==> src/rtl/mem_stage_pkg.sv <==
// Shared types and helpers for the memory stage: memory op codes, FSM states
// and op classification.
package mem_stage_pkg;

  localparam int WORD_W = 32;

  typedef enum logic [2:0] {
    NONE = 3'd0,
    LW   = 3'd1,
    LBU  = 3'd2,
    SW   = 3'd3,
    SB   = 3'd4
  } mem_op_e;

  typedef enum logic [1:0] {
    IDLE      = 2'd0,
    ISSUE     = 2'd1,
    WAIT_RESP = 2'd2
  } mem_state_e;

  function automatic logic is_mem_op(mem_op_e op);
    return op inside {LW, LBU, SW, SB};
  endfunction

  function automatic logic is_store_op(mem_op_e op);
    return op inside {SW, SB};
  endfunction

endpackage

==> src/rtl/mem_stage_if.sv <==
// Data-memory bus between the memory stage (master) and the memory (slave).
// Request: a transfer happens on a cycle with dmem_req_valid_o & dmem_req_ready_i;
// the master holds valid and all request fields stable until that cycle, and
// ready may depend on valid. Response: dmem_resp_valid_i is a one-cycle pulse
// with no back-pressure.
interface mem_stage_if;
  import mem_stage_pkg::*;

  logic              dmem_req_valid_o;
  logic              dmem_req_ready_i;
  logic [WORD_W-1:0] dmem_addr_o;
  logic              dmem_we_o;
  logic [3:0]        dmem_mask_o;
  logic [WORD_W-1:0] dmem_wdata_o;
  logic              dmem_resp_valid_i;
  logic [WORD_W-1:0] dmem_resp_data_i;

  modport master (
    output dmem_req_valid_o, dmem_addr_o, dmem_we_o, dmem_mask_o, dmem_wdata_o,
    input  dmem_req_ready_i, dmem_resp_valid_i, dmem_resp_data_i
  );

  modport slave (
    input  dmem_req_valid_o, dmem_addr_o, dmem_we_o, dmem_mask_o, dmem_wdata_o,
    output dmem_req_ready_i, dmem_resp_valid_i, dmem_resp_data_i
  );

endinterface

==> src/rtl/mem_stage_byte_lane.sv <==
// Byte-lane steering: store byte-enables and data replication, and load
// byte extraction (little-endian, lane 0 = bits 7:0).
module mem_byte_lane
  import mem_stage_pkg::*;
(
  input  mem_op_e           op,
  input  logic [1:0]        addr,
  input  logic [WORD_W-1:0] store_data,
  input  logic [WORD_W-1:0] resp_data,
  output logic [3:0]        mask,
  output logic [WORD_W-1:0] wdata,
  output logic [WORD_W-1:0] load_data
);

  always_comb begin
    mask      = 4'h0;
    wdata     = store_data;
    load_data = resp_data;
    case (op)
      LW, SW: mask = 4'hF;
      LBU: begin
        mask      = 4'b0001 << addr;
        load_data = {24'h0, resp_data[{addr, 3'b000} +: 8]};
      end
      SB: begin
        mask  = 4'b0001 << addr;
        wdata = {4{store_data[7:0]}};
      end
      default: ;
    endcase
  end

endmodule

==> src/rtl/mem_stage.sv <==
// Memory stage: passes ALU results through, or issues one data-memory request
// per load/store and stalls upstream until it completes.
module mem_stage
  import mem_stage_pkg::*;
#(
  parameter int DATA_WIDTH     = 32,
  parameter int REG_ADDR_WIDTH = 5
) (
  input  logic                      clk,
  input  logic                      n_reset,
  input  logic                      valid_i,
  output logic                      ready_o,
  input  logic [DATA_WIDTH-1:0]     result_i,
  input  logic [DATA_WIDTH-1:0]     store_data_i,
  input  logic [2:0]                mem_op_i,
  input  logic                      wb_en_i,
  input  logic [REG_ADDR_WIDTH-1:0] wb_addr_i,
  mem_stage_if.master               dmem,
  output logic                      wb_valid_o,
  output logic                      wb_en_o,
  output logic [REG_ADDR_WIDTH-1:0] wb_addr_o,
  output logic [DATA_WIDTH-1:0]     wb_data_o,
  output mem_state_e                dbg_state
);

  mem_state_e                state_q, state_d;
  mem_op_e                   op_in, op_q;
  logic [DATA_WIDTH-1:0]     addr_q, sdata_q;
  logic                      wb_en_q;
  logic [REG_ADDR_WIDTH-1:0] wb_addr_q;
  logic                      accept, req_fire, store_done, load_done;
  logic [3:0]                lane_mask;
  logic [DATA_WIDTH-1:0]     lane_wdata, lane_load;

  assign op_in      = mem_op_e'(mem_op_i);
  assign dbg_state  = state_q;
  assign accept     = valid_i & ready_o;
  assign req_fire   = dmem.dmem_req_valid_o & dmem.dmem_req_ready_i;
  assign store_done = req_fire & is_store_op(op_q);
  // A load may finish in ISSUE when the response arrives alongside the grant.
  assign load_done  = ((state_q == ISSUE) & req_fire & ~is_store_op(op_q) & dmem.dmem_resp_valid_i)
                    | ((state_q == WAIT_RESP) & dmem.dmem_resp_valid_i);

  always_ff @(posedge clk) begin
    if (!n_reset) state_q <= IDLE;
    else          state_q <= state_d;
  end

  always_comb begin
    state_d = state_q;
    case (state_q)
      IDLE:      if (accept && is_mem_op(op_in)) state_d = ISSUE;
      ISSUE:     if (req_fire) state_d = (is_store_op(op_q) || dmem.dmem_resp_valid_i) ? IDLE : WAIT_RESP;
      WAIT_RESP: if (dmem.dmem_resp_valid_i) state_d = IDLE;
      default:   state_d = IDLE;
    endcase
  end

  always_comb begin
    ready_o               = 1'b0;
    dmem.dmem_req_valid_o = 1'b0;
    case (state_q)
      IDLE:    ready_o = 1'b1;
      ISSUE:   dmem.dmem_req_valid_o = 1'b1;
      default: ;
    endcase
  end

  // Request fields come straight from the latched instruction, so they stay
  // stable for as long as the request waits for ready.
  mem_byte_lane u_byte_lane (
    .op         (op_q),
    .addr       (addr_q[1:0]),
    .store_data (sdata_q),
    .resp_data  (dmem.dmem_resp_data_i),
    .mask       (lane_mask),
    .wdata      (lane_wdata),
    .load_data  (lane_load)
  );

  assign dmem.dmem_addr_o  = {addr_q[DATA_WIDTH-1:2], 2'b00};
  assign dmem.dmem_mask_o  = lane_mask;
  assign dmem.dmem_wdata_o = lane_wdata;
  assign dmem.dmem_we_o    = is_store_op(op_q);

  always_ff @(posedge clk) begin
    if (!n_reset) begin
      op_q       <= NONE;
      addr_q     <= '0;
      sdata_q    <= '0;
      wb_en_q    <= 1'b0;
      wb_addr_q  <= '0;
      wb_valid_o <= 1'b0;
      wb_en_o    <= 1'b0;
      wb_addr_o  <= '0;
      wb_data_o  <= '0;
    end else begin
      wb_valid_o <= 1'b0;
      wb_en_o    <= 1'b0;
      if (accept) begin
        if (is_mem_op(op_in)) begin
          op_q      <= op_in;
          addr_q    <= result_i;
          sdata_q   <= store_data_i;
          wb_en_q   <= wb_en_i;
          wb_addr_q <= wb_addr_i;
        end else begin
          wb_valid_o <= 1'b1;
          wb_en_o    <= wb_en_i;
          wb_addr_o  <= wb_addr_i;
          wb_data_o  <= result_i;
        end
      end
      if (store_done) begin
        wb_valid_o <= 1'b1;
        wb_addr_o  <= wb_addr_q;
      end
      if (load_done) begin
        wb_valid_o <= 1'b1;
        wb_en_o    <= wb_en_q;
        wb_addr_o  <= wb_addr_q;
        wb_data_o  <= lane_load;
      end
    end
  end

endmodule

==> src/flat_wrapper.sv <==
// flat-port wrapper written by rule: the top's interface ports become plain ports
module mem_stage_flat import mem_stage_pkg::*;
#(
  parameter int DATA_WIDTH     = 32,
  parameter int REG_ADDR_WIDTH = 5
)
  (clk, n_reset, valid_i, ready_o, result_i, store_data_i, mem_op_i, wb_en_i, wb_addr_i, wb_valid_o, wb_en_o, wb_addr_o, wb_data_o, dbg_state, dmem_dmem_req_valid_o, dmem_dmem_addr_o, dmem_dmem_we_o, dmem_dmem_mask_o, dmem_dmem_wdata_o, dmem_dmem_req_ready_i, dmem_dmem_resp_valid_i, dmem_dmem_resp_data_i);
  mem_stage_if dmem_i ();
  input  logic clk;
  input  logic n_reset;
  input  logic valid_i;
  output logic ready_o;
  input  logic [DATA_WIDTH-1:0] result_i;
  input  logic [DATA_WIDTH-1:0] store_data_i;
  input  logic [2:0] mem_op_i;
  input  logic wb_en_i;
  input  logic [REG_ADDR_WIDTH-1:0] wb_addr_i;
  output logic wb_valid_o;
  output logic wb_en_o;
  output logic [REG_ADDR_WIDTH-1:0] wb_addr_o;
  output logic [DATA_WIDTH-1:0] wb_data_o;
  output mem_state_e dbg_state;
  output wire logic [$bits(dmem_i.dmem_req_valid_o)-1:0] dmem_dmem_req_valid_o;
  output wire logic [$bits(dmem_i.dmem_addr_o)-1:0] dmem_dmem_addr_o;
  output wire logic [$bits(dmem_i.dmem_we_o)-1:0] dmem_dmem_we_o;
  output wire logic [$bits(dmem_i.dmem_mask_o)-1:0] dmem_dmem_mask_o;
  output wire logic [$bits(dmem_i.dmem_wdata_o)-1:0] dmem_dmem_wdata_o;
  input wire logic [$bits(dmem_i.dmem_req_ready_i)-1:0] dmem_dmem_req_ready_i;
  input wire logic [$bits(dmem_i.dmem_resp_valid_i)-1:0] dmem_dmem_resp_valid_i;
  input wire logic [$bits(dmem_i.dmem_resp_data_i)-1:0] dmem_dmem_resp_data_i;
  assign dmem_dmem_req_valid_o = dmem_i.dmem_req_valid_o;
  assign dmem_dmem_addr_o = dmem_i.dmem_addr_o;
  assign dmem_dmem_we_o = dmem_i.dmem_we_o;
  assign dmem_dmem_mask_o = dmem_i.dmem_mask_o;
  assign dmem_dmem_wdata_o = dmem_i.dmem_wdata_o;
  assign dmem_i.dmem_req_ready_i = dmem_dmem_req_ready_i;
  assign dmem_i.dmem_resp_valid_i = dmem_dmem_resp_valid_i;
  assign dmem_i.dmem_resp_data_i = dmem_dmem_resp_data_i;
  mem_stage #(.DATA_WIDTH(DATA_WIDTH), .REG_ADDR_WIDTH(REG_ADDR_WIDTH)) u_core (.clk(clk), .n_reset(n_reset), .valid_i(valid_i), .ready_o(ready_o), .result_i(result_i), .store_data_i(store_data_i), .mem_op_i(mem_op_i), .wb_en_i(wb_en_i), .wb_addr_i(wb_addr_i), .dmem(dmem_i), .wb_valid_o(wb_valid_o), .wb_en_o(wb_en_o), .wb_addr_o(wb_addr_o), .wb_data_o(wb_data_o), .dbg_state(dbg_state));
endmodule
==> config.mk <==
export PLATFORM = ihp-sg13g2
export DESIGN_NAME = mem_stage_flat
export DESIGN_NICKNAME = d
export VERILOG_FILES = /design/src/rtl/mem_stage_pkg.sv /design/src/rtl/mem_stage_if.sv /design/src/rtl/mem_stage_byte_lane.sv /design/src/rtl/mem_stage.sv /design/src/flat_wrapper.sv
export SDC_FILE = /design/constraint.sdc
export NUM_CORES = 1
export LEC_CHECK = 0
export BUFFER_PORTS_ARGS = -buffer_cell sg13g2_buf_2
export CORE_MARGIN = 24
export CORE_UTILIZATION = 45
export CTS_CLUSTER_SIZE = 8
export DETAILED_ROUTE_END_ITERATION = 10
export GPL_ROUTABILITY_DRIVEN = 0
export PLACE_DENSITY = 0.68
export SLEW_MARGIN = 20
export SYNTH_ARGS = -nofsm -noshare
export SYNTH_HDL_FRONTEND = slang
export SYNTH_SLANG_ARGS = --single-unit
==> constraint.sdc <==
create_clock -name clk -period 1.5 [get_ports clk]
set_clock_uncertainty 0.05 [all_clocks]
set_input_delay 0.075 -clock clk [delete_from_list [all_inputs] [get_ports clk]]
set_output_delay 0.075 -clock clk [all_outputs]
set_load 0.05 [all_outputs]
# After elaboration in Yosys (flattened, before gate mapping)
# Index checks and enable logic that the tools add are counted.
# W data, S select, Z words.
dict set report op_classes {
  eq_ne 15
  shift 2
  muxes 24
  bitwise 9
  reduce_logical 13
}
# op count
set ops {}
lappend ops {{$mux W32} 5}
lappend ops {{$shiftx A32 B6 Y8} 1}
lappend ops {{$mux W5} 4}
lappend ops {{$eq A3 B2 Y1 const B} 4}
lappend ops {{$mux W1} 9}
lappend ops {{$mux W2} 4}
lappend ops {{$pmux W4 S2} 1}
lappend ops {{$and A1 B1 Y1} 7}
lappend ops {{$eq A3 B1 Y1 const B} 2}
lappend ops {{$eq A3 B3 Y1 const B} 2}
lappend ops {{$ne A2 B1 Y1 const B} 3}
lappend ops {{$pmux W2 S3} 1}
lappend ops {{$reduce_and A2 Y1} 3}
lappend ops {{$reduce_bool A2 Y1} 2}
lappend ops {{$reduce_bool A4 Y1} 1}
lappend ops {{$reduce_or A2 Y1} 2}
lappend ops {{$shl A1 B2 Y4 const A} 1}
lappend ops {{$ne A3 B1 Y1 const B} 1}
lappend ops {{$reduce_and A3 Y1} 1}
lappend ops {{$reduce_bool A3 Y1} 1}
lappend ops {{$eq A2 B1 Y1 const B} 1}
lappend ops {{$eq A2 B2 Y1 const B} 1}
lappend ops {{$logic_not A2 Y1} 1}
lappend ops {{$ne A2 B2 Y1 const B} 1}
lappend ops {{4 further kinds} 4}
dict set report word_totals {
  reg_bits 114
}

# Depth between registers and ports, before layout
# Gate-level depths: netlist (run 1).
dict set report logic_depth {
  word_depth 9
  ltp_mapped 9
  mapped_depth_nobuf 5
}

# By module
# Synthesis (run 1) repeated with hierarchy kept, for this count alone.
dict set report hier_totals {
  cells_unflattened 702
  area_unflattened_um2 12254.9
}
# mod instances cells_each area_each_um2 seq_area_each_um2
set by_module_without_submodules {}
lappend by_module_without_submodules {mem_stage 1 570 10667.3 5584.7}
lappend by_module_without_submodules {mem_byte_lane 1 132 1587.6 0.0}

# Least setup slack after synthesis (run 1)
# Ideal clock, no wire load.
dict set report synth_path {
  path_type {reg-to-reg}
  startpoint {reg u_core.state_q[1] (netlist: u_core.dbg_state[1])}
  endpoint {reg u_core.wb_data_o[26]}
  t_arrival_ps 1251
  t_required_ps 1324
  path_slack_ps 72
  path_stages_with_launch 10
  n_path_buf 4
  cell_sequence {dfrbpq_1 > buf_8 > nor2_2 > and2_1 > buf_2 > and2_1 > buf_8 > buf_8 > a22oi_1 > a21oi_1}
}
# item line
set synth_lines {}
lappend synth_lines {{from (decl)} mem_stage.sv:26} ;# mem_state_e state_q, state_d;
lappend synth_lines {{from (signal assigned)} mem_stage.sv:46} ;# else state_q <= state_d;
lappend synth_lines {{$logic_not A2 Y1} mem_stage.sv:62} ;# case (state_q)
lappend synth_lines {{$mux W1} mem_stage.sv:62}
lappend synth_lines {{via ready_o} flat_wrapper.sv:12} ;# output logic ready_o;
lappend synth_lines {{$and A1 B1 Y1} mem_stage.sv:37} ;# assign accept = valid_i & ready_o;
lappend synth_lines {{$reduce_bool A2 Y1 (no line)} n/a}
lappend synth_lines {{$reduce_and A2 Y1 (no line)} n/a}
lappend synth_lines {{to (signal assigned)} mem_stage.sv:111} ;# wb_data_o <= result_i;
lappend synth_lines {{to (signal assigned)} mem_stage.sv:122} ;# wb_data_o <= lane_load;
lappend synth_lines {{to (decl)} mem_stage.sv:22} ;# output logic [DATA_WIDTH-1:0] wb_data_o,
# The timed path passes the listed nets, and every way through them passes these cells.
# A chain may end at the register's enable or synchronous reset.

# Worst setup path after layout (run 1)
dict set report layout_path {
  startpoint {reg u_core.op_q[2]}
  endpoint {out dmem_dmem_mask_o[2]}
}
dict set report layout_via {
  elab_chain_len 3
}
# item line
set layout_rtl {}
lappend layout_rtl {{from (decl)} mem_stage.sv:27} ;# mem_op_e op_in, op_q;
lappend layout_rtl {{from (signal assigned)} mem_stage.sv:102} ;# op_q <= op_in;
lappend layout_rtl {{$eq A3 B1 Y1 (tied with other cells)} mem_stage_byte_lane.sv:19} ;# case (op)
lappend layout_rtl {{$reduce_or A2 Y1, on equally long branches} n/a}
lappend layout_rtl {{$pmux W4 S2 *} mem_stage_byte_lane.sv:19}
lappend layout_rtl {{to (decl)} flat_wrapper.sv:26} ;# output wire logic [$bits(dmem_i.dmem_mask_o)-1:0] dmem_dmem_mask_o;
# Every way passes the cells marked *; elsewhere a longest branch is shown, timed or not.

==> impl_metrics.csv, run 1 <==
group,metric,value,unit
outcome,status,"complete, but fails checks",
outcome,violations,"max-fanout violations",
route,ant_nets,0,
logic_synthesis,ys_warn_count,1,
critical_path,crit_arrival,1330,ps
logic_synthesis,synthesis.area,0.0115,mm²
sta,drv_fanout,1,
die,design.core.area,0.0248,mm²
clock_network,cts.sinks,114,
route,dr_wl_metal3,14900,µm
logic_synthesis,syn_inst,681,
route,wl,36000,µm
sta,slew-limit-headroom,91.1,%
die,nWellTaps,0,
logic_synthesis,ys_types,31,
logic_synthesis,yosys_most_used_dff,"dfrbpq_1",
route,vias_per_cell,5.79,
place,hpwl,26200,µm
finish,diodes,0,
sta,setup_viol,0,
finish,final_nets,1287,
critical_path,cp-end-kind,"output pin",
critical_path,cp.required,1370,ps
critical_path,worstPathMaxFanout,8,
critical_path,critPathMaxStageDelay,190,ps
flow_run,cap_violations,0,
sta,fin_crit_sh,96.9,%
clock_network,cts_buffer_depth,3,
die,rows,41,
power_and_ir_drop,power_leakage,619,nW
place,preCtsSetupSlack,110,ps
logic_synthesis,syn_avg_cell_area,16.9,µm²
route,post_drt_wl_per_cell,30.3,µm
sta,drv_slew,0,
route,dr_wl_metal4,2170,µm
global_route,first_global_vias,6879,
clock_network,cts_tree,"done",
global_route,grt_pass1_wl,52700,µm
logic_synthesis,yosys_register_bits,114,
critical_path,cp-start-kind,"flop",
global_route,antenna_found_initial,0,
critical_path,crit_path_frequent_cell,"nor2b_2",
route,drt-metal2-wl,18900,µm
sta,min_period,1450,ps
critical_path,cp_cell_sequence,"nor2b_2 > nor2b_2 > buf_8 > buf_2 > nand2_1 > o21ai_1 > buf_4",
critical_path,crit_type,"flop to output pin",
sta,timing.fmax,688,MHz
global_route,grt_max_degree,17,
route,drc,0,
global_route,grt_overflow_total,0,
die,ios,222,
route,vias,6885,
sta,hold_viol,0,
route,dr.pass1.iters,5,
power_and_ir_drop,power_per_cell_area,594,mW/mm²
sta,tightest_slew,223,ps
die,die_h,208,µm
logic_synthesis,ys_seq_area_share,48.6,%
finish,drive_gt1_share,25.6,%
clock_network,root_buffer,"buf_8",
clock_network,clock_latency,360,ps
finish,areaGrowthSynthToFinish,51.9,%
power_and_ir_drop,vdd_drop_max,0.0105,V
clock_network,cts_buffers,49,
power_and_ir_drop,power.total,0.0104,W
sta,fin_ws,46.6,ps
die,die_w,208,µm
die,initial_core_util,46.4,%
place,placement.io_buffers,219,
die,die_area,0.0432,mm²
global_route,track_usage,11.1,%
clock_network,h-tree-depth,5,
route,drtIter0Drc,405,
critical_path,slowest_stage,"dfrbpq_2",
sta,tns,0,ps
clock_network,path_clk_slew,30,ps
worst_hold_path,hold_class,"input pin to flop",
sta,holdWs,35.6,ps
## Yosys cell counts (2+ instances only)
cell type    n  area, µm²
a22oi_1     36        391
dfrbpq_1   114       5580
nor3_1       9       81.6
nor2_1       6       43.5
a21o_1       5       63.5
nor2b_1      7       63.5
a221oi_1     8        116
nand2_2      2       21.8
buf_1       62        450
buf_8       19        448
nand2b_1     2       18.1
nand3_1     95        862
buf_4       15        218
nor2_2       4       43.5
nand2_1     87        631
mux2_1      34        617
buf_2        8       72.6
and4_1       9        131
o21ai_1      9       81.6
nand4_1      8       87.1
and2_1       6       54.4
and3_1      11        140
inv_1        3       16.3
a21oi_1    112       1020
buf_16       4        181
## registers in the layout, summed over array words and instances, names as in the netlist
| register | flops |
|---|---|
| u_core.addr_q | 32 |
| u_core.sdata_q | 32 |
| u_core.wb_data_o | 32 |
| u_core.wb_addr_o | 5 |
| u_core.wb_addr_q | 5 |
| u_core.op_q | 3 |
| u_core.dbg_state | 2 |
| u_core.wb_en_o | 1 |
| u_core.wb_en_q | 1 |
| u_core.wb_valid_o | 1 |
## metrics by stage
step | utilization [%] | area (µm²) | instances
2_1_floorplan | - | 12300 | 795
6_report | 70.5 | 17500 | 1189
3_3_place_gp | 56.0 | 13900 | 1014
3_5_place_dp | 56.0 | 13900 | 1014
4_1_cts | 70.1 | 17400 | 1185
5_1_grt | 70.5 | 17500 | 1189
## kinds of logic after synthesis
logic type      Yosys count  synth area share, %
buf+inv                 111                 12.1
compound gates          171                 14.6
flops                   114                 48.6
mux                      34                 5.36
xor+xnor                  2                0.252
other cells               2                0.126
simple gates            247                 19.0
## metal layers
layer | share of wire, % | track usage [%]
Metal2 | 53 | 28.4
Metal3 | 41 | 16.2
Metal4 | 6.0 | 1.15
Metal5 | 0.0055 | 0
## power by group
group | internal (W) | switching [W] | total (W)
Combinational | 0.000595 | 0.000868 | 0.00146
Clock | 0.00318 | 0.00129 | 0.00448
Sequential | 0.00436 | 0.0000801 | 0.00444
## worst paths after layout
path                                 start                   end  slack (ps)  cells past startpoint
setup / recovery            u_core.op_q[2]   dmem_dmem_mask_o[2]          50                      7
hold reg to reg          u_core.addr_q[24]     u_core.addr_q[24]         240                      2
hold / removal    dmem_dmem_resp_data_i[0]   u_core.wb_data_o[0]          40                      4
setup reg to reg            u_core.op_q[0]  u_core.wb_data_o[15]          80                      8
## layout make-up
cell class | count | area (µm²)
tie cells | 116 | 842
inverters | 3 | 16.3
flip-flops and latches | 114 | 5590
repair buffers | 439 | 4920
fillers | 1114 | 7300
clock buffers | 49 | 1500
multi-input cells | 454 | 4530
clock inverters | 14 | 76.2
## placed cells by master, fill, tap and decap left out, drive strengths merged
cell / n
inv: 17
mux2: 34
buf: 381
tielo: 2
dfrbpq: 114
nand2b: 2
and4: 9
xor2: 1
nor2: 10
a22oi: 36
nor3: 9
xnor2: 1
o21ai: 9
nor2b: 7
and3: 11
and2: 6
nand3: 95
a21oi: 113
tiehi: 114
nand4: 8
dlygate4sd3: 107
a221oi: 8
nand2: 89
nor4: 1
a21o: 5
## worst max-delay path, delay by kind of cell (launching register included)
kind	cells	cell delay, ps
compound gates	1	80
buf+inv	3	390
flops	1	190
simple gates	3	290
## what timing repair did
item	in CTS	in global routing
endpoints found under the hold margin	113	0
setup buffers	1	4
hold buffers	107	0
setup endpoints to repair	25	27
resized for setup	29	16
No activity file was read; power rests on OpenSTA's default activity.
==> inputs of run 2 (changes only) <==
--- a/config.mk
+++ b/config.mk
@@ -11,7 +11,7 @@
 export CTS_CLUSTER_SIZE = 8
 export DETAILED_ROUTE_END_ITERATION = 10
 export GPL_ROUTABILITY_DRIVEN = 0
-export PLACE_DENSITY = 0.68
+export PLACE_DENSITY = 0.76
 export SLEW_MARGIN = 20
 export SYNTH_ARGS = -nofsm -noshare
 export SYNTH_HDL_FRONTEND = slang
==> run 2 against run 1 <==
  * The run still ends with max-fanout violations unresolved
  * Global-route usage grew 0.36 points
  * Highest routed layer unchanged
  * Non-clock buffer count rose by 3
  * Worst hold slack worse by 29 ps
  * Register-to-register slack better by 20 ps
  * First-iteration DRC count is 31% higher
  * Sequential share of layout area about the same
==> impl_metrics.csv, run 2 (synthesis results as in run 1) <==
group,metric,value,unit
sta,tightest_slew,245,ps
finish,diodes,0,
finish,areaGrowthSynthToFinish,52.0,%
finish,stdcell_area,0.0175,mm²
worst_hold_path,hold_class,"input pin to flop",
route,ant_nets,0,
clock_network,h-tree-depth,5,
critical_path,cp-start-kind,"flop",
clock_network,cts_buffers,49,
route,dr.pass1.iters,5,
finish,final_nets,1290,
global_route,grt_max_degree,17,
die,design.core.area,0.0248,mm²
sta,setup_viol,0,
critical_path,crit_arrival,1320,ps
outcome,status,"complete, but fails checks",
finish,final_common_cell,"buf_2",
global_route,grt_overflow_total,0,
power_and_ir_drop,power_per_cell_area,597,mW/mm²
sta,slew-limit-headroom,90.2,%
critical_path,cp_cell_sequence,"nor2b_2 > nor2b_2 > buf_8 > buf_1 > mux2_1 > buf_2",
critical_path,slowest_stage,"dfrbpq_2",
place,placement.io_buffers,219,
sta,drv_slew,0,
clock_network,cts_buffer_depth,3,
place,hpwl,26100,µm
outcome,violations,"max-fanout violations",
die,initial_core_util,46.4,%
power_and_ir_drop,power.total,0.0104,W
clock_network,path_clk_slew,30,ps
critical_path,crit_path_frequent_cell,"nor2b_2",
die,ios,222,
route,drtIter0Drc,529,
finish,reg_top3,"u_core.addr_q x32, u_core.sdata_q x32, u_core.wb_data_o x32",
finish,drive_gt1_share,26.2,%
power_and_ir_drop,power_leakage,617,nW
clock_network,clock_latency,370,ps
critical_path,worstPathMaxFanout,8,
global_route,track_usage,11.4,%
sta,min_period,1450,ps
die,die_w,208,µm
global_route,antenna_found_initial,0,
die,rows,41,
critical_path,crit_type,"flop to output pin",
finish,layout_common_cells,"buf_2, tiehi, dfrbpq_1",
clock_network,root_buffer,"buf_8",
die,nWellTaps,0,
place,dpl.cell_count,1016,
global_route,first_global_vias,6944,
sta,hold_viol,0,
finish,final_util,70.6,%
critical_path,cp.required,1370,ps
clock_network,cts.sinks,114,
finish,finalNonFillerCells,1192,
global_route,grt_pass1_wl,54200,µm
die,die_h,208,µm
critical_path,critPathBufInv,3,
route,post_drt_wl_per_cell,31.9,µm
sta,drv_fanout,1,
finish,nFillCells,1095,
flow_run,cap_violations,0,
critical_path,path_delay_family,"buffers and inverters",
route,vias_per_cell,5.94,
die,die_area,0.0432,mm²
power_and_ir_drop,vdd_drop_max,0.0102,V
route,drc,0,
critical_path,cp-end-kind,"output pin",
clock_network,cts_tree,"done",
route,wl,38000,µm
critical_path,critPathMaxStageDelay,190,ps
sta,timing.fmax,690,MHz
place,postPlaceCellArea,0.0139,mm²
sta,fin_crit_sh,96.6,%
route,vias,7079,
## run 2: cell count changes in the layout (fill, tap and decap cells not counted)
cell,previous run,this run
buf_2,206,216
buf_4,25,21
buf_1,88,86
a21oi_1,112,111
a21oi_2,1,2
and2_1,6,5
and2_2,0,1
buf_8,46,45
dfrbpq_1,113,112
dfrbpq_2,1,2
## run 2: repair_timing
item	4_1_cts	5_1_grt
endpoints found under the hold margin	113	0
setup endpoints to repair	25	47
setup buffers	1	5
gates resized for setup	30	21
hold buffers	107	0
## run 2: power by group
group | switching [W] | total (W) | internal (W)
sequential | 0.0000838 | 0.00445 | 0.00436
clock | 0.00132 | 0.00450 | 0.00318
combinational | 0.000885 | 0.00148 | 0.000594
## run 2: worst paths after layout
path | start | endpoint | slack (ps) | cells after the start
worst max-delay path | u_core.op_q[2] | dmem_dmem_wdata_o[26] | 50 | 6
worst min-delay path | dmem_dmem_resp_data_i[2] | u_core.wb_data_o[2] | 6 | 4
worst max register to register | u_core.dbg_state[1] | u_core.sdata_q[24] | 100 | 7
worst min register to register | u_core.addr_q[28] | u_core.addr_q[28] | 240 | 2
## run 2: per-layer routing
| metal | global-route usage [%] | routed length (µm) |
|---|---|---|
| Metal2 | 28.9 | 19700 |
| Metal3 | 16.4 | 15400 |
| Metal4 | 2.04 | 2930 |
| Metal5 | 0 | 2 |
## run 2: stage by stage
step | setup WS (ps) | hold slack (ps) | setup TNS [ps]
floorplan | 72.4 | 126 | 0
global placement | 163 | 198 | 0
detailed placement | 109 | 205 | 0
CTS | 15.8 | 4.54 | 0
global route | -37.5 | 12.2 | -62.1
finish | 51.5 | 6.36 | 0
## run 2: final cells by class
type                    count  area, µm²  area share [%]
flip-flops and latches    114       5590            32.0
repair buffers            442       4920            28.1
multi-input cells         454       4530            25.9
clock buffers              49       1500            8.60
tie cells                 116        842            4.82
clock inverters            14       76.2           0.436
inverters                   3       16.3          0.0934
## run 2: worst register-to-register path: cells and delay by family, from the launching register on
family	cells	stage delay, ps
buffers and inverters	3	440
AND/OR/NAND/NOR	3	420
flip-flops	1	240
AO/OA/AOI/OAI	1	110
==> inputs of run 3 (changes only) <==
--- a/config.mk
+++ b/config.mk
@@ -5,13 +5,14 @@
 export SDC_FILE = /design/constraint.sdc
 export NUM_CORES = 1
 export LEC_CHECK = 0
+export ABC_AREA = 1
 export BUFFER_PORTS_ARGS = -buffer_cell sg13g2_buf_2
 export CORE_MARGIN = 24
 export CORE_UTILIZATION = 45
 export CTS_CLUSTER_SIZE = 8
 export DETAILED_ROUTE_END_ITERATION = 10
 export GPL_ROUTABILITY_DRIVEN = 0
-export PLACE_DENSITY = 0.76
+export PLACE_DENSITY = 0.77
 export SLEW_MARGIN = 20
 export SYNTH_ARGS = -nofsm -noshare
 export SYNTH_HDL_FRONTEND = slang
==> run 3 against run 2 <==
  * The run still ends with max-fanout violations unresolved
  * Maximum frequency is 1.6% higher
  * Flip-flop and latch count stayed put
  * Non-clock buffer count is 30 lower
  * Worst setup slack better by 22 ps
  * Critical endpoint is now dmem_dmem_wdata_o[10]
  * Largest power group is now registers
  * Highest routed layer unchanged
==> impl_metrics.csv, run 3 <==
group,metric,value,unit
outcome,status,"complete, but fails checks",
outcome,violations,"max-fanout violations",
clock_network,cts_tree,"done",
logic_synthesis,synthesis.area,0.0108,mm²
logic_synthesis,synth_xor_area_share,0.135,%
global_route,grt_max_degree,17,
die,design.core.area,0.0234,mm²
logic_synthesis,synth_comb_area_leader,"simple AND/OR/NAND/NOR gates",
power_and_ir_drop,clkPwrFrac,42.2,%
critical_path,cp.required,1370,ps
critical_path,cp-start-kind,"flop",
logic_synthesis,synth_commonest_cells,"nand2_1, dfrbpq_1, o21ai_1",
worst_hold_path,min_from,"dmem_dmem_resp_data_i[6]",
sta,hold_viol,0,
critical_path,ff2ff_path_depth,11,
route,dr_wl_metal4,3120,µm
sta,timing.fmax,701,MHz
global_route,grt_pass1_wl,51400,µm
route,drtIter0Drc,501,
sta,rsz0062_at_grt,"true",
power_and_ir_drop,power_per_cell_area,620,mW/mm²
route,vias,7128,
finish,stdcell_area,0.0171,mm²
die,ios,222,
global_route,track_usage,11.1,%
die,initial_core_util,46.1,%
logic_synthesis,synth_top_area_share,51.8,%
global_route,first_global_vias,6938,
finish,layout_common_cells,"buf_2, nand2_1, tiehi",
sta,drv_fanout,1,
logic_synthesis,syn_inst,767,
route,drc,0,
sta,tightest_slew,219,ps
finish,areaGrowthSynthToFinish,59.0,%
die,rows,40,
place,placement.io_buffers,219,
route,dr.pass1.iters,5,
logic_synthesis,yosysTopAreaCell,"dfrbpq_1",
critical_path,r2r_slack,100,ps
place,hpwl,24500,µm
power_and_ir_drop,internal_power,0.00821,W
clock_network,cts.sinks,114,
clock_network,clock_latency,370,ps
flow_run,cap_violations,0,
clock_network,h-tree-depth,5,
critical_path,r2r-start,"u_core.dbg_state[1]",
route,dr_wl_metal3,14700,µm
critical_path,crit_arrival,1300,ps
clock_network,cts_buffers,49,
critical_path,crit_type,"flop to output pin",
power_and_ir_drop,switchingPower,0.00241,W
route,wl,36700,µm
logic_synthesis,synth_area_leaders,"dfrbpq_1, nand2_1, o21ai_1",
finish,final_common_cell,"buf_2",
critical_path,worstPathMaxFanout,6,
sta,min_period,1430,ps
finish,finalNonFillerCells,1272,
finish,diodes,0,
logic_synthesis,ys_seq_area_share,51.8,%
logic_synthesis,ys_warn_count,1,
logic_synthesis,yosys_most_used_dff,"dfrbpq_1",
die,die_h,203,µm
power_and_ir_drop,p_sw_share,22.7,%
logic_synthesis,ys_types,24,
logic_synthesis,yosys_register_bits,114,
sta,tns,0,ps
finish,final_nets,1370,
place,postPlaceCellArea,0.0136,mm²
logic_synthesis,yosys.cell_count.top_type,"nand2_1",
logic_synthesis,synth_compound_area_share,17.0,%
die,die_w,203,µm
die,nWellTaps,0,
clock_network,cts_buffer_depth,3,
critical_path,cp-end-kind,"output pin",
clock_network,root_buffer,"buf_8",
logic_synthesis,synth-simple-area-share,20.1,%
worst_hold_path,hold_end,"u_core.wb_data_o[6]",
route,vias_per_cell,5.60,
finish,reg_top3,"u_core.addr_q x32, u_core.sdata_q x32, u_core.wb_data_o x32",
logic_synthesis,syn_avg_cell_area,14.1,µm²
global_route,grt_overflow_total,0,
route,post_drt_wl_per_cell,28.8,µm
place,dpl.cell_count,1096,
logic_synthesis,synthMuxAreaShare,0,%
power_and_ir_drop,comb_power_share,15.3,%
route,drt-metal2-wl,18900,µm
sta,fin_crit_sh,95.1,%
power_and_ir_drop,vdd_drop_max,0.0177,V
power_and_ir_drop,pwr-share-seq,42.6,%
route,ant_nets,0,
critical_path,r2r_end,"u_core.wb_data_o[4]",
power_and_ir_drop,power.total,0.0106,W
worst_hold_path,hold_class,"input pin to flop",
power_and_ir_drop,power_leakage,557,nW
sta,drv_slew,0,
sta,setup_viol,0,
finish,drive_gt1_share,24.6,%
die,die_area,0.0411,mm²
global_route,antenna_found_initial,0,
worst_hold_path,worstHoldPathCells,5,
sta,slew-limit-headroom,91.3,%
clock_network,path_clk_slew,20,ps
-- run 3: power groups by stage --
stage               registers (W)  clock network (W)  logic [W]
CTS                       0.00451            0.00448    0.00153
floorplan                 0.00464                  0   0.000770
detailed placement        0.00454                  0    0.00135
global placement          0.00453                  0    0.00133
global route              0.00454            0.00467    0.00173
finish                    0.00452            0.00448    0.00162
-- run 3: worst max path at each step --
| stage | startpoint | cells after the start | to |
|---|---|---|---|
| final | u_core.op_q[0] | 8 | dmem_dmem_wdata_o[10] |
| after global routing | u_core.op_q[0] | 8 | dmem_dmem_wdata_o[18] |
| after CTS | u_core.op_q[0] | 8 | dmem_dmem_wdata_o[27] |
| after detailed placement | u_core.dbg_state[1] | 8 | u_core.sdata_q[14] |
| after global placement | u_core.dbg_state[1] | 10 | u_core.wb_data_o[5] |
| after floorplan | u_core.dbg_state[0] | 8 | u_core.addr_q[7] |
-- run 3: critical path, stage by stage, from the launching register on --
cell,delay (ps)
dfrbpq_2,200
inv_2,40
nand3_1,110
inv_2,80
buf_8,100
buf_16,70
nand2_2,90
o21ai_1,80
buf_4,170
-- run 3: layout make-up --
class | instances | area (µm²)
flip-flops and latches | 114 | 5590
fillers | 975 | 6220
tie cells | 116 | 842
clock buffers | 49 | 1500
clock inverters | 14 | 76.2
inverters | 92 | 508
repair buffers | 412 | 4580
multi-input cells | 475 | 4040
-- run 3: layer usage --
metal | GRT usage (%) | up-vias | part of all wire, %
Metal1 | - | 3403 | -
Metal2 | 29.0 | 3324 | 51
Metal3 | 16.0 | 399 | 40
Metal5 | 0 | - | 0.0055
Metal4 | 1.20 | 2 | 8.5
-- run 3: logic make-up (layout without fill, tap and decap cells) --
logic type,after synthesis,count (layout)
buf+inv,176,567
flops,114,114
xor+xnor,1,1
other cells,2,116
simple gates,274,274
compound gates,200,200
-- run 3: timing repair --
| action | CTS | global route |
|---|---|---|
| setup buffers | 4 | 5 |
| hold buffers | 104 | 0 |
| hold endpoints to repair | 112 | 0 |
| endpoints found under the setup margin | 32 | 41 |
| pin swaps | 1 | 2 |
| gates resized for setup | 5 | 30 |
-- run 3: stage by stage --
step	util (%)	hold WS, ps	setup slack [ps]
detailed placement	58.3	213	-33.2
CTS	72.6	12.5	3.08
finish	73.4	24.8	73.6
global placement	58.2	208	173
global route	73.4	26.2	-51.9
floorplan	-	124	119
